--- src/rtl/player_hit_resolver.sv ---
// player_hit_resolver: per-edge wall overlap counter publishing a blocked-direction mask each frame (BOMB_COLLISION_EN adds bombs as obstacles)
module player_hit_resolver #(
  parameter int MIN_HIT_PIXELS = 4,
  parameter int CNT_W = 8
) (
  input  logic       clk,
  input  logic       resetN,
  input  logic       startOfFrame,
  input  logic       playerDR,
  input  logic [3:0] playerHitEdgeCode,
  input  logic       wallDR,
  input  logic       bombDR,
  output logic [3:0] blockedDirs,
  output logic       collisionPulse
);
  typedef enum logic [1:0] {IDLE, COLLECT, EVAL} state_t;
  state_t state;
  logic [CNT_W-1:0] cnt [4];
  logic [CNT_W-1:0] snap [4];
  logic [CNT_W-1:0] cnt_nx [4];
  logic [3:0] eval_mask;
  logic obstacle;
  logic hit;
`ifdef BOMB_COLLISION_EN
  assign obstacle = wallDR | bombDR;
`else
  logic unused_bomb;
  assign unused_bomb = bombDR;
  assign obstacle = wallDR;
`endif
  assign hit = playerDR & obstacle;
  // saturating next count per edge and the threshold test on the closed frame
  always_comb begin
    for (int k = 0; k < 4; k++) begin
      cnt_nx[k] = (hit && playerHitEdgeCode == 4'(k) && cnt[k] != '1) ? cnt[k] + CNT_W'(1) : cnt[k];
      eval_mask[k] = snap[k] >= CNT_W'(MIN_HIT_PIXELS);
    end
  end
  // frame FSM: accumulate, snapshot on frame boundary, publish one cycle later
  always_ff @(posedge clk or negedge resetN) begin
    if (!resetN) begin
      state <= IDLE;
      blockedDirs <= '0;
      collisionPulse <= 1'b0;
      for (int k = 0; k < 4; k++) begin
        cnt[k] <= '0;
        snap[k] <= '0;
      end
    end else begin
      collisionPulse <= 1'b0;
      if (state == EVAL) begin
        blockedDirs <= eval_mask;
        collisionPulse <= |eval_mask;
      end
      if (state == IDLE) begin
        if (startOfFrame) state <= COLLECT;
      end else if (startOfFrame) begin
        for (int k = 0; k < 4; k++) begin
          snap[k] <= cnt_nx[k];
          cnt[k] <= '0;
        end
        state <= EVAL;
      end else begin
        for (int k = 0; k < 4; k++) cnt[k] <= cnt_nx[k];
        state <= COLLECT;
      end
    end
  end
endmodule

--- config.mk ---
export PLATFORM = ihp-sg13g2
export DESIGN_NAME = player_hit_resolver
export DESIGN_NICKNAME = d
export VERILOG_FILES = /design/src/rtl/player_hit_resolver.sv
export SDC_FILE = /design/constraint.sdc
export NUM_CORES = 1
export LEC_CHECK = 0
export ABC_AREA = 1
export BUFFER_PORTS_ARGS = -buffer_cell sg13g2_buf_2
export CAP_MARGIN = 20
export CORE_UTILIZATION = 45
export CTS_CLUSTER_SIZE = 6
export DETAILED_ROUTE_END_ITERATION = 16
export PLACE_DENSITY = 0.66
export SLEW_MARGIN = 20
export SYNTH_ARGS = -nofsm -noshare
export SYNTH_HDL_FRONTEND = slang
export SYNTH_SLANG_ARGS = --single-unit
--- constraint.sdc ---
create_clock -name clk -period 0.9 [get_ports clk]
set_input_delay 0.09 -clock clk [delete_from_list [all_inputs] [get_ports clk]]
set_output_delay 0.09 -clock clk [all_outputs]
set_load 0.03 [all_outputs]
==> metrics.md, run 1 <==
| Metric | Value |
|---|---|
| Area grow syn2layout | 32.01% |
| Max Cap Violations | 0 |
| Flop-to-flop setup slack | -0.17 ns |
| Max frequency | 937.7 MHz |
| Synth Area per Inst | 15.21 sq um |
| Root buffer cell | buf_4 |
| Worst Hold Class | primary input to flop |
| Number of global-route vias before repair | 2926 |
| Worst setup endpoint | cnt[3] |
| Data arrival, critical path | 1.27 ns |
| Setup TNS | -4.525 ns |
| CP endpoint kind | flop |
| Synth area leaders | dfrbpq_1 54%, nand2_1 12%, nand3_1 7.3% |
| Row count | 29 |
| Area of the multi-input gates | 0.002509 sq mm |
| Clock power share | 0.297 |
| Clock transition at path regs | 0.03 ns |
| Cts bufs inserted | 17 |
| Setup WS post-layout | -0.1665 ns |
| Cell variety after synth | 27 |
| Logic pwr share | 0.158 |
| Core area | 0.01231 sq mm |
| Diodes inserted | 0 |
| Critical path peak fanout | 3 |
| Max-fanout violation count | 1 |
| Post-synthesis sequential area ratio | 0.5397 |
| Switch Pwr | 1.654 mW |
| Total GRT Usage | 0.07061 |
| WL Metal3 | 4463 um |
| Detailed Place HPWL | 7671 um |
| Placed Cells | 481 |
| Clock Path Buffers | 2 |
| Most common cell after layout, fill and taps aside | buf_1 |
| Final period util | 1.185 |
| Synthesized Nets | 386 |
| Post-synthesis simple-gate area fraction | 0.3109 |
| Yosys top cell area share | 0.5397 |
| DRT Metal2 WL | 5938 um |
| Layout cell share with drive strength beyond 1 | 0.2972 |
| XOR/XNOR Fraction of Synth Area | 0.01523 |
| Reg-to-reg endpoint | cnt[3] |
| First-pass GRT wire length | 17370 um |
| Initial core utilization | 0.4645 |
| Final Max Slew Viols | 0 |
| CTS tree | built |
| Leading area contributor after synthesis | dfrbpq_1 |
| Via Count | 2885 |
| IO Pins | 15 |
| Setup CP Type | flop to flop |
| Power Density | 1031 mW/mm^2 |
| Tap Count | 0 |
| Routed Antenna Nets | 0 |
| Die area | 0.02183 sq mm |
| Leakage power | 342.9 nW |
| Minimum clock period | 1.066 ns |
| Vias per Instance | 5.393 |
| RePlAce Congestion | 0.4840 |
| Yosys warns | 1 |
| Register area | 0.003112 sq mm |
| 1st-pass router iterations | 4 |
| Placed inst area | 0.006583 sq mm |
| Worst slew pin tran | 0.2514 ns |
| CP startpoint | cnt[4] |
| Cells after Synth | 376 |
| Fillers | 657 |
| Initial DRC count | 188 |
| Die Ht | 147.7 um |
| Post-Synthesis Cell Area | 0.005719 sq mm |
| Sw Ratio | 0.2125 |
| Reg2Reg Depth | 8 |
| Largest family of logic cells by synthesized area | simple AND/OR/NAND/NOR gates |
| DRT Wirelength | 10670 um |
| Status | finished with violations |
| RSZ-0062 raised after global routing | true |
| Final setup fails | 52 |
| Most frequent cells in the layout | 105 x buf_1, 66 x nand2_1, 49 x dfrbpq_1, 46 x nand3_1 |
| Metal4 wire len | 273 um |
| CTS Sinks | 63 |
| Initial antenna violation count | 0 |
| Die width | 147.7 um |
| Clock skew | 0.004406 ns |
| CP required | 1.10 ns |
| GRT overflow | 0 |
| Pre-CTS worst setup slack | -0.1910 ns |
| Top FF cell, synth | dfrbpq_1 |
| Clock Latency Late Sink | 0.33 ns |
| CP startpoint kind | flop |
| Min-Delay Startpoint | playerHitEdgeCode[1] |
| Final instance area | 0.007550 sq mm |
| Compound-Gate Fraction of Synth Area | 0.05742 |
| IO buf count | 13 |
| Peak supply drop | 17.46 mV |
| Reg-to-Reg Start | cnt[4] |
| Flops & latches, synth | 63 |
| Nets | 534 |
| H-tree levels | 4 |
| Hold Vio Cnt, Final | 0 |
| Residual DRC | 0 |
| Sequential share of power | 0.545 |
| Failing checks | max-fanout violations, negative setup slack |
| Largest net degree at the start of global routing | 17 |
| Power Internal | 6.127 mW |
| DR WL/cell | 19.95 um |
| Multiplexer share of the synthesized area | 0.01269 |
| Max-slew headroom | 0.8997 |
| Final std cells w/o fill | 535 |
## cells in the mapped netlist (all sizes together) (3+ instances only)
master	number
nor3	10
nand2b	8
xnor2	6
nand3	46
nor2b	5
a21oi	16
o21ai	19
nor4	4
inv	47
buf	9
dfrbpq	63
mux2	4
nor2	30
nand4	3
nand2	100
## critical path, stage by stage, from the launching register on
cell,delay (ns)
dfrbpq_2,0.19
nand2_2,0.06
nor2_2,0.09
nand3_1,0.13
nand3_1,0.11
buf_1,0.10
nor2b_2,0.05
xnor2_1,0.11
o21ai_1,0.10
## metal layers
metal / track usage / share of wire
Metal2: 0.1831 / 0.56
Metal3: 0.1081 / 0.42
Metal5: 0 / 0
Metal4: 0 / 0.026
## worst min-delay path by stage
stage,cells past startpoint,end,slack [ns]
after floorplan,1,state[0],0.17
after detailed placement,2,state[0],0.27
after CTS,1,cnt[24],0.005
final,7,cnt[23],0.20
after global placement,2,state[0],0.26
after global routing,7,cnt[23],0.19
## timing repair
action,in CTS,in global routing
pin swaps,30,40
setup endpoints to repair,52,58
gates resized for setup,38,45
endpoints found under the hold margin,1,2
hold buffers,1,1
setup buffers,17,11
## flip-flops by register name, summed over array words and instances, names as in the netlist
| register | flops |
|---|---|
| snap | 24 |
| state | 2 |
| blockedDirs | 4 |
| cnt | 32 |
| collisionPulse | 1 |
## per-stage QoR
stage	utilization	hold slack [ns]	total power [mW]
floorplan	-	0.1736	4.953
global placement	0.5346	0.2634	5.427
detailed placement	0.5346	0.2689	5.446
CTS	0.5952	0.005477	7.781
global route	0.6132	0.1928	8.115
finish	0.6132	0.1982	7.781
## cell families (layout without fill, tap and decap cells)
family | Yosys count | in the layout
flip-flops | 63 | 63
multiplexers | 4 | 4
AND/OR/NAND/NOR | 211 | 211
buffers and inverters | 56 | 215
XOR/XNOR | 6 | 6
AO/OA/AOI/OAI | 36 | 36
## power by group through the flow
stage	sequential, mW	combinational [mW]	clock, mW
2_1_floorplan	4.36	0.597	0
3_3_place_gp	4.27	1.15	0
3_5_place_dp	4.28	1.17	0
4_1_cts	4.24	1.19	2.35
5_1_grt	4.27	1.36	2.49
6_report	4.24	1.23	2.31
## area by class of cell
type | count | share of cell area
Inverter | 47 | 0.03725
Clock buffer | 29 | 0.06345
Sequential cell | 63 | 0.4122
Clock inverter | 1 | 0.0007210
Timing Repair Buffer | 138 | 0.1540
Multi-Input combinational cell | 257 | 0.3324
(Power assumes the default switching activity.)
==> run 2, diff against run 1 <==
- CELL_PAD_IN_SITES_DETAIL_PLACEMENT: default -> 0
- CELL_PAD_IN_SITES_GLOBAL_PLACEMENT: default -> 2
- CORE_UTILIZATION: 45 -> 36
- PLACE_DENSITY: 0.66 -> 0.77
==> run 2 against run 1 <==
  * The flow still finishes with violations (max-fanout violations, negative setup slack)
  * Register-to-register slack improved by 0.07 ns
  * Clock power hardly changed
  * Combinational power increased by 7%
  * Setup slack improved by 0.067 ns
  * Clock skew is 0.00050 ns higher
  * Power is 1.2% higher
  * Critical path depth up 1
  * Wire length increased by 4.5%
  * Non-clock buffer count is 9 higher
  * Global-route usage shrank 1.0 points
==> metrics.md, run 2 (same netlist as run 1, synthesis figures left out) <==
| Metric | Value |
|---|---|
| CTS tree | built |
| Row count | 32 (+10%) |
| Initial core utilization | 0.3760 (-0.08853) |
| Biggest register | cnt |
| Routed Antenna Nets | 0 (unchanged) |
| Hold WS | 0.03034 ns (-0.1679 ns) |
| Flop-to-flop setup slack | -0.1 ns (+0.07 ns) |
| Area grow syn2layout | 34.30% |
| Clock Path Buffers | 2 (unchanged) |
| Pre-CTS worst setup slack | -0.2737 ns (-0.08268 ns) |
| Max-slew headroom | 0.9004 (about the same) |
| Status | finished with violations |
| Initial DRC count | 155 (-18%) |
| Setup CP Type | flop to flop |
| Residual DRC | 0 (unchanged) |
| Total GRT Usage | 0.06031 (-0.01030) |
| IO buf count | 13 (unchanged) |
| Failing checks | max-fanout violations, negative setup slack |
| Max-fanout violation count | 1 (unchanged) |
| Reg-to-reg endpoint | snap[11] |
| Tap Count | 0 (unchanged) |
| CP startpoint kind | flop |
| Reg2Reg Depth | 9 (+1) |
| Nets | 543 (+1.7%) |
| Die area | 0.02593 sq mm (+19%) |
| Die width | 161.0 um (+9.0%) |
| Peak supply drop | 20.64 mV (+18%) |
| Worst Hold Class | primary input to async pin |
| Hold Vio Cnt, Final | 0 (unchanged) |
| IO Pins | 15 (unchanged) |
| Core area | 0.01521 sq mm (+24%) |
| H-tree levels | 4 (unchanged) |
| Top Registers | cnt x32, snap x24, blockedDirs x4 |
| Setup TNS | -2.351 ns (+2.175 ns) |
| DR WL/cell | 20.49 um (+2.7%) |
| Clock transition at path regs | 0.03 ns (about the same) |
| RSZ-0062 raised after global routing | true |
| DRT Wirelength | 11150 um (+4.5%) |
| Worst slew pin tran | 0.2498 ns (-0.001567 ns) |
| Max frequency | 1000 MHz (+6.7%) |
| Initial antenna violation count | 0 (unchanged) |
| Most frequent cells in the layout | 108 x buf_1, 68 x nand2_1, 47 x dfrbpq_1, 46 x nand3_1, 37 x buf_2 |
| RePlAce Congestion | 0.4713 (-2.6%) |
| Reg-to-Reg Start | cnt[12] |
| GRT overflow | 0 (unchanged) |
| Final Max Slew Viols | 0 (unchanged) |
| Root buffer cell | buf_4 |
| Most common cell after layout, fill and taps aside | buf_1 |
| Minimum clock period | 0.9995 ns (-0.06694 ns) |
| Max Cap Violations | 0 (unchanged) |
| Final setup fails | 49 (-5.8%) |
| Critical path peak fanout | 2 (-1) |
| CP endpoint kind | flop |
| CP startpoint | cnt[12] |
| Detailed Place HPWL | 7878 um (+2.7%) |
| 1st-pass router iterations | 4 (unchanged) |
| Diodes inserted | 0 (unchanged) |
| CTS Sinks | 63 (unchanged) |
| Data arrival, critical path | 1.21 ns (-0.06 ns) |
| Leakage power | 508.3 nW (+48%) |
| Largest net degree at the start of global routing | 17 (unchanged) |
| Clock skew | 0.004909 ns (+0.0005035 ns) |
| CP required | 1.11 ns (about the same) |
| Flip-flop count of the largest register after layout | 32 (unchanged) |
| Layout cell share with drive strength beyond 1 | 0.3088 (+0.01163) |
| Via Count | 2889 (+0.14%) |
| Vias per Instance | 5.311 (-1.5%) |
| Clock Latency Late Sink | 0.33 ns (about the same) |
| Final period util | 1.111 (-0.07438) |
| Util after Layout | 0.5049 (-0.1083) |
| Die Ht | 161.0 um (+9.0%) |
| Number of global-route vias before repair | 2972 (+1.6%) |
| Power Density | 1025 mW/mm^2 (-0.50%) |
| Cts bufs inserted | 17 (unchanged) |
| Worst setup endpoint | snap[11] |
| First-pass GRT wire length | 17810 um (+2.5%) |
| Setup WS post-layout | -0.09953 ns (+0.06694 ns) |
-- run 2: layout make-up --
cell class                      count  area, sq um
Clock buffer                       29        479.0
Clock inverter                      1        5.443
Fill cell                         911         7532
Inverter                           47        283.0
Multi-Input combinational cell    257         2497
Sequential cell                    63         3115
Timing Repair Buffer              147         1301
-- run 2: repair_timing --
item	CTS	global route
setup endpoints to repair	53	56
hold buffers	1	0
endpoints found under the hold margin	1	0
setup buffers	16	15
resized for setup	51	40
pin swaps	41	24
-- run 2: power breakdown --
part | internal, mW | total (mW) | switching [mW]
registers | 4.16 | 4.24 | 0.0837
logic | 0.525 | 1.31 | 0.785
clock network | 1.49 | 2.32 | 0.831
-- run 2: worst max-delay path, cell delays in order, from the launching register on --
cell and delay (ns):
dfrbpq_1 0.19, nand2_2 0.07, nor2_2 0.07, nand3_1 0.12, nand2_2 0.08, buf_1 0.09, nor2b_2 0.04, nand3_1 0.05
nand3_1 0.12, nand2_1 0.05
-- run 2: metal layers --
layer,vias to the layer above,share of wire,global-route usage,routed length (um)
Metal4,0,0.0099,0,110
Metal3,28,0.44,0.09745,4859
Metal1,1588,-,-,-
Metal5,-,0,0,0
Metal2,1273,0.55,0.1496,6178
-- run 2: metrics by stage --
step | std cells | total power [mW] | cell area (sq um)
after CTS | 531 | 7.909 | 7452
final | 544 | 7.876 | 7680
after floorplan | 376 | 4.953 | 5737
after global placement | 487 | 5.505 | 6673
after global routing | 544 | 8.230 | 7680
after detailed placement | 487 | 5.509 | 6673
-- run 2: how the worst min path moves through the flow --
| stage | to | slack (ns) | cells after the start |
|---|---|---|---|
| after floorplan | state[0] | 0.17 | 1 |
| after global placement | state[0] | 0.27 | 2 |
| after detailed placement | state[0] | 0.28 | 2 |
| after CTS | cnt[21] | 0.03 | 1 |
| after global routing | snap[21] | 0.01 | 1 |
| final | cnt[21] | 0.03 | 1 |
==> run 3, diff against run 2 <==
- CORE_UTILIZATION: 36 -> 43
- PLACE_DENSITY: 0.77 -> 0.87
- REMOVE_ABC_BUFFERS: default -> 1
- clock period: 0.9 -> 1.2 ns (I/O delays scaled with it)
==> run 3 against run 2 <==
  * The flow finishes with violations (max-fanout violations)
  * Clock skew fell by 0.00080 ns
  * Utilization fell by 0.39 points
  * Power fell by 29%
  * Global-route usage rose by 0.30 points
  * Wire length fell by 15%
  * Cell area fell by 15%
  * Clock power fell by 31%
  * Via count fell by 12%
  * Final cell count fell by 18%
  * Non-clock buffer count fell by 86
  * Flip-flop and latch count did not move
==> metrics.md, run 3 (same netlist as run 1, synthesis figures left out) <==
| Metric | Value |
|---|---|
| Most common cell after layout, fill and taps aside | nand2_1 |
| IO Pins | 15 (unchanged) |
| Initial DRC count | 122 (-21%) |
| Fillers | 765 (-16%) |
| Vias per Instance | 5.717 (+7.7%) |
| First-pass GRT wire length | 15830 um (-11%) |
| Critical path peak fanout | 8 (+6) |
| Tot Pwr | 5.578 mW (-29%) |
| Total GRT Usage | 0.06330 (+0.002995) |
| CP max stage cell | dlygate4sd3_1 |
| Diodes inserted | 0 (unchanged) |
| Via Count | 2550 (-12%) |
| Final std cells w/o fill | 446 (-18%) |
| Failing checks | max-fanout violations |
| Worst stage delay on the critical path | 0.36 ns (+0.17 ns) |
| Clock transition at path regs | 0.03 ns (about the same) |
| Die area | 0.02260 sq mm (-13%) |
| Biggest register | cnt |
| Data arrival, critical path | 1.27 ns (+0.06 ns) |
| Nets | 457 (-16%) |
| Placed Cells | 426 (-13%) |
| Clock Latency Late Sink | 0.33 ns (about the same) |
| Logic pwr share | 0.144 (-0.022) |
| Layout cell share with drive strength beyond 1 | 0.1390 (-0.1698) |
| DRT Metal2 WL | 5181 um (-16%) |
| Most used cell, CP | buf_2 |
| IO buf count | 13 (unchanged) |
| Power Density | 855.9 mW/mm^2 (-17%) |
| Metal4 wire len | 104 um (-5.5%) |
| Top Registers | cnt x32, snap x24, blockedDirs x4 |
| Sw Ratio | 0.2111 (-0.004747) |
| Hold WS | 0.02627 ns (-0.004071 ns) |
| CP required | 1.40 ns (+0.29 ns) |
| Worst Hold Class | primary input to async pin |
| Reg2Reg Depth | 7 (-2) |
| Worst path cell trace | dlygate4sd3_1, buf_2, inv_1, nor2_2, buf_1, buf_2, nand3_1, o21ai_1 |
| CP endpoint kind | flop |
| Minimum clock period | 1.075 ns |
| Clock Path Buffers | 2 (unchanged) |
| Cts bufs inserted | 17 (unchanged) |
| Worst slew pin tran | 0.2403 ns (-0.009475 ns) |
| Hold Vio Cnt, Final | 0 (unchanged) |
| CP startpoint kind | primary input |
| CTS tree | built |
| Root buffer cell | buf_4 |
| Leakage power | 434.5 nW (-15%) |
| Row count | 30 (-6.3%) |
| Residual DRC | 0 (unchanged) |
| Final setup fails | 0 (-100%) |
| Max-fanout violation count | 1 (unchanged) |
| Switch Pwr | 1.177 mW (-31%) |
| Initial antenna violation count | 0 (unchanged) |
| Routed Antenna Nets | 0 (unchanged) |
| Power Internal | 4.400 mW (-29%) |
| Max Cap Violations | 0 (unchanged) |
| Die width | 150.3 um (-6.7%) |
| Most frequent cells in the layout | 95 x nand2_1, 62 x dfrbpq_1, 46 x nand3_1, 45 x inv_1, 38 x buf_1 |
| GRT overflow | 0 (unchanged) |
| Sequential share of power | 0.571 (+0.032) |
| Register area | 0.003088 sq mm (-0.87%) |
| Max-slew headroom | 0.9041 (+0.003779) |
| RePlAce Congestion | 0.4355 (-7.6%) |
| Flip-flop count of the largest register after layout | 32 (unchanged) |
| Clock skew | 0.004105 ns (-0.0008041 ns) |
| Max frequency | 930.3 MHz |
| Number of global-route vias before repair | 2636 (-11%) |
| WL Metal3 | 4162 um (-14%) |
| Clock power share | 0.285 (-0.010) |
| Final period util | 0.8957 |
| H-tree levels | 4 (unchanged) |
| Core area | 0.01301 sq mm (-14%) |
| Final Max Slew Viols | 0 (unchanged) |
| Status | finished with violations |
| Largest net degree at the start of global routing | 17 (unchanged) |
| DR WL/cell | 21.18 um (+3.4%) |
| RSZ-0062 raised after global routing | false |
| DR top layer | Metal4 |
| Initial core utilization | 0.4396 (+0.06366) |
| Area of the multi-input gates | 0.002273 sq mm (-8.9%) |
| Area grow syn2layout | 13.96% |
| CTS Sinks | 63 (unchanged) |
| Tap Count | 0 (unchanged) |
| Setup CP Type | primary input to flop |
| 1st-pass router iterations | 4 (unchanged) |
| Die Ht | 150.3 um (-6.7%) |
| Detailed Place HPWL | 7228 um (-8.2%) |
| DRT Wirelength | 9448 um (-15%) |
| Peak supply drop | 14.08 mV (-32%) |
run 3: cell count changes in the layout (fill, tap and decap cells not counted), sizes merged:
cell,before,now
buf,175,77
run 3: path summary, 6_finish.rpt:
| kind | from | endpoint | slack, ns |
|---|---|---|---|
| max | startOfFrame | snap[20] | 0.13 |
| min | resetN | cnt[3] | 0.03 |
| max reg2reg | cnt[25] | snap[31] | 0.13 |
| min reg2reg | snap[11] | snap[11] | 0.29 |
| max in group asynchronous | resetN | snap[26] | 0.76 |
| min in group clk | playerHitEdgeCode[1] | cnt[23] | 0.21 |
run 3: layer usage:
layer | GRT usage | vias up
Metal1 | - | 1396
Metal2 | 0.1612 | 1129
Metal3 | 0.09895 | 25
Metal4 | 0 | 0
Metal5 | 0 | -
run 3: per-stage QoR:
step	setup WS (ns)	utilization	cell area (sq um)	setup TNS, ns
floorplan	-0.2027	-	5614	-2.908
global placement	0.03312	0.4678	6086	0
detailed placement	0.03590	0.4678	6086	0
CTS	0.09273	0.4996	6499	0
global route	0.004584	0.5010	6517	0
finish	0.1251	0.5010	6517	0
run 3: what timing repair did:
action | 4_1_cts | 5_1_grt
resized for setup | 0 | 3
setup endpoints to repair | 0 | 4
endpoints found under the hold margin | 1 | 0
setup buffers | 0 | 1
hold buffers | 1 | 0
run 3: power by group through the flow:
stage               combinational [mW]  clock [mW]  sequential (mW)
floorplan                        0.371           0             3.27
global placement                 0.804           0             3.21
detailed placement               0.810           0             3.21
CTS                              0.816        1.61             3.19
global route                     0.918        1.71             3.20
finish                           0.804        1.59             3.18
run 3: critical path: cells and delay by family:
family / cells / cell delay, ns
simple gates: 2 / 0.22
buf+inv: 5 / 0.86
compound gates: 1 / 0.07
run 3: area by class of cell:
| cell class | instances | area share |
|---|---|---|
| clock buffers | 17 | 0.06013 |
| flip-flops and latches | 63 | 0.4738 |
| inverters | 47 | 0.04009 |
| clock inverters | 1 | 0.0008352 |
| multi-input cells | 257 | 0.3488 |
| repair buffers | 61 | 0.07628 |
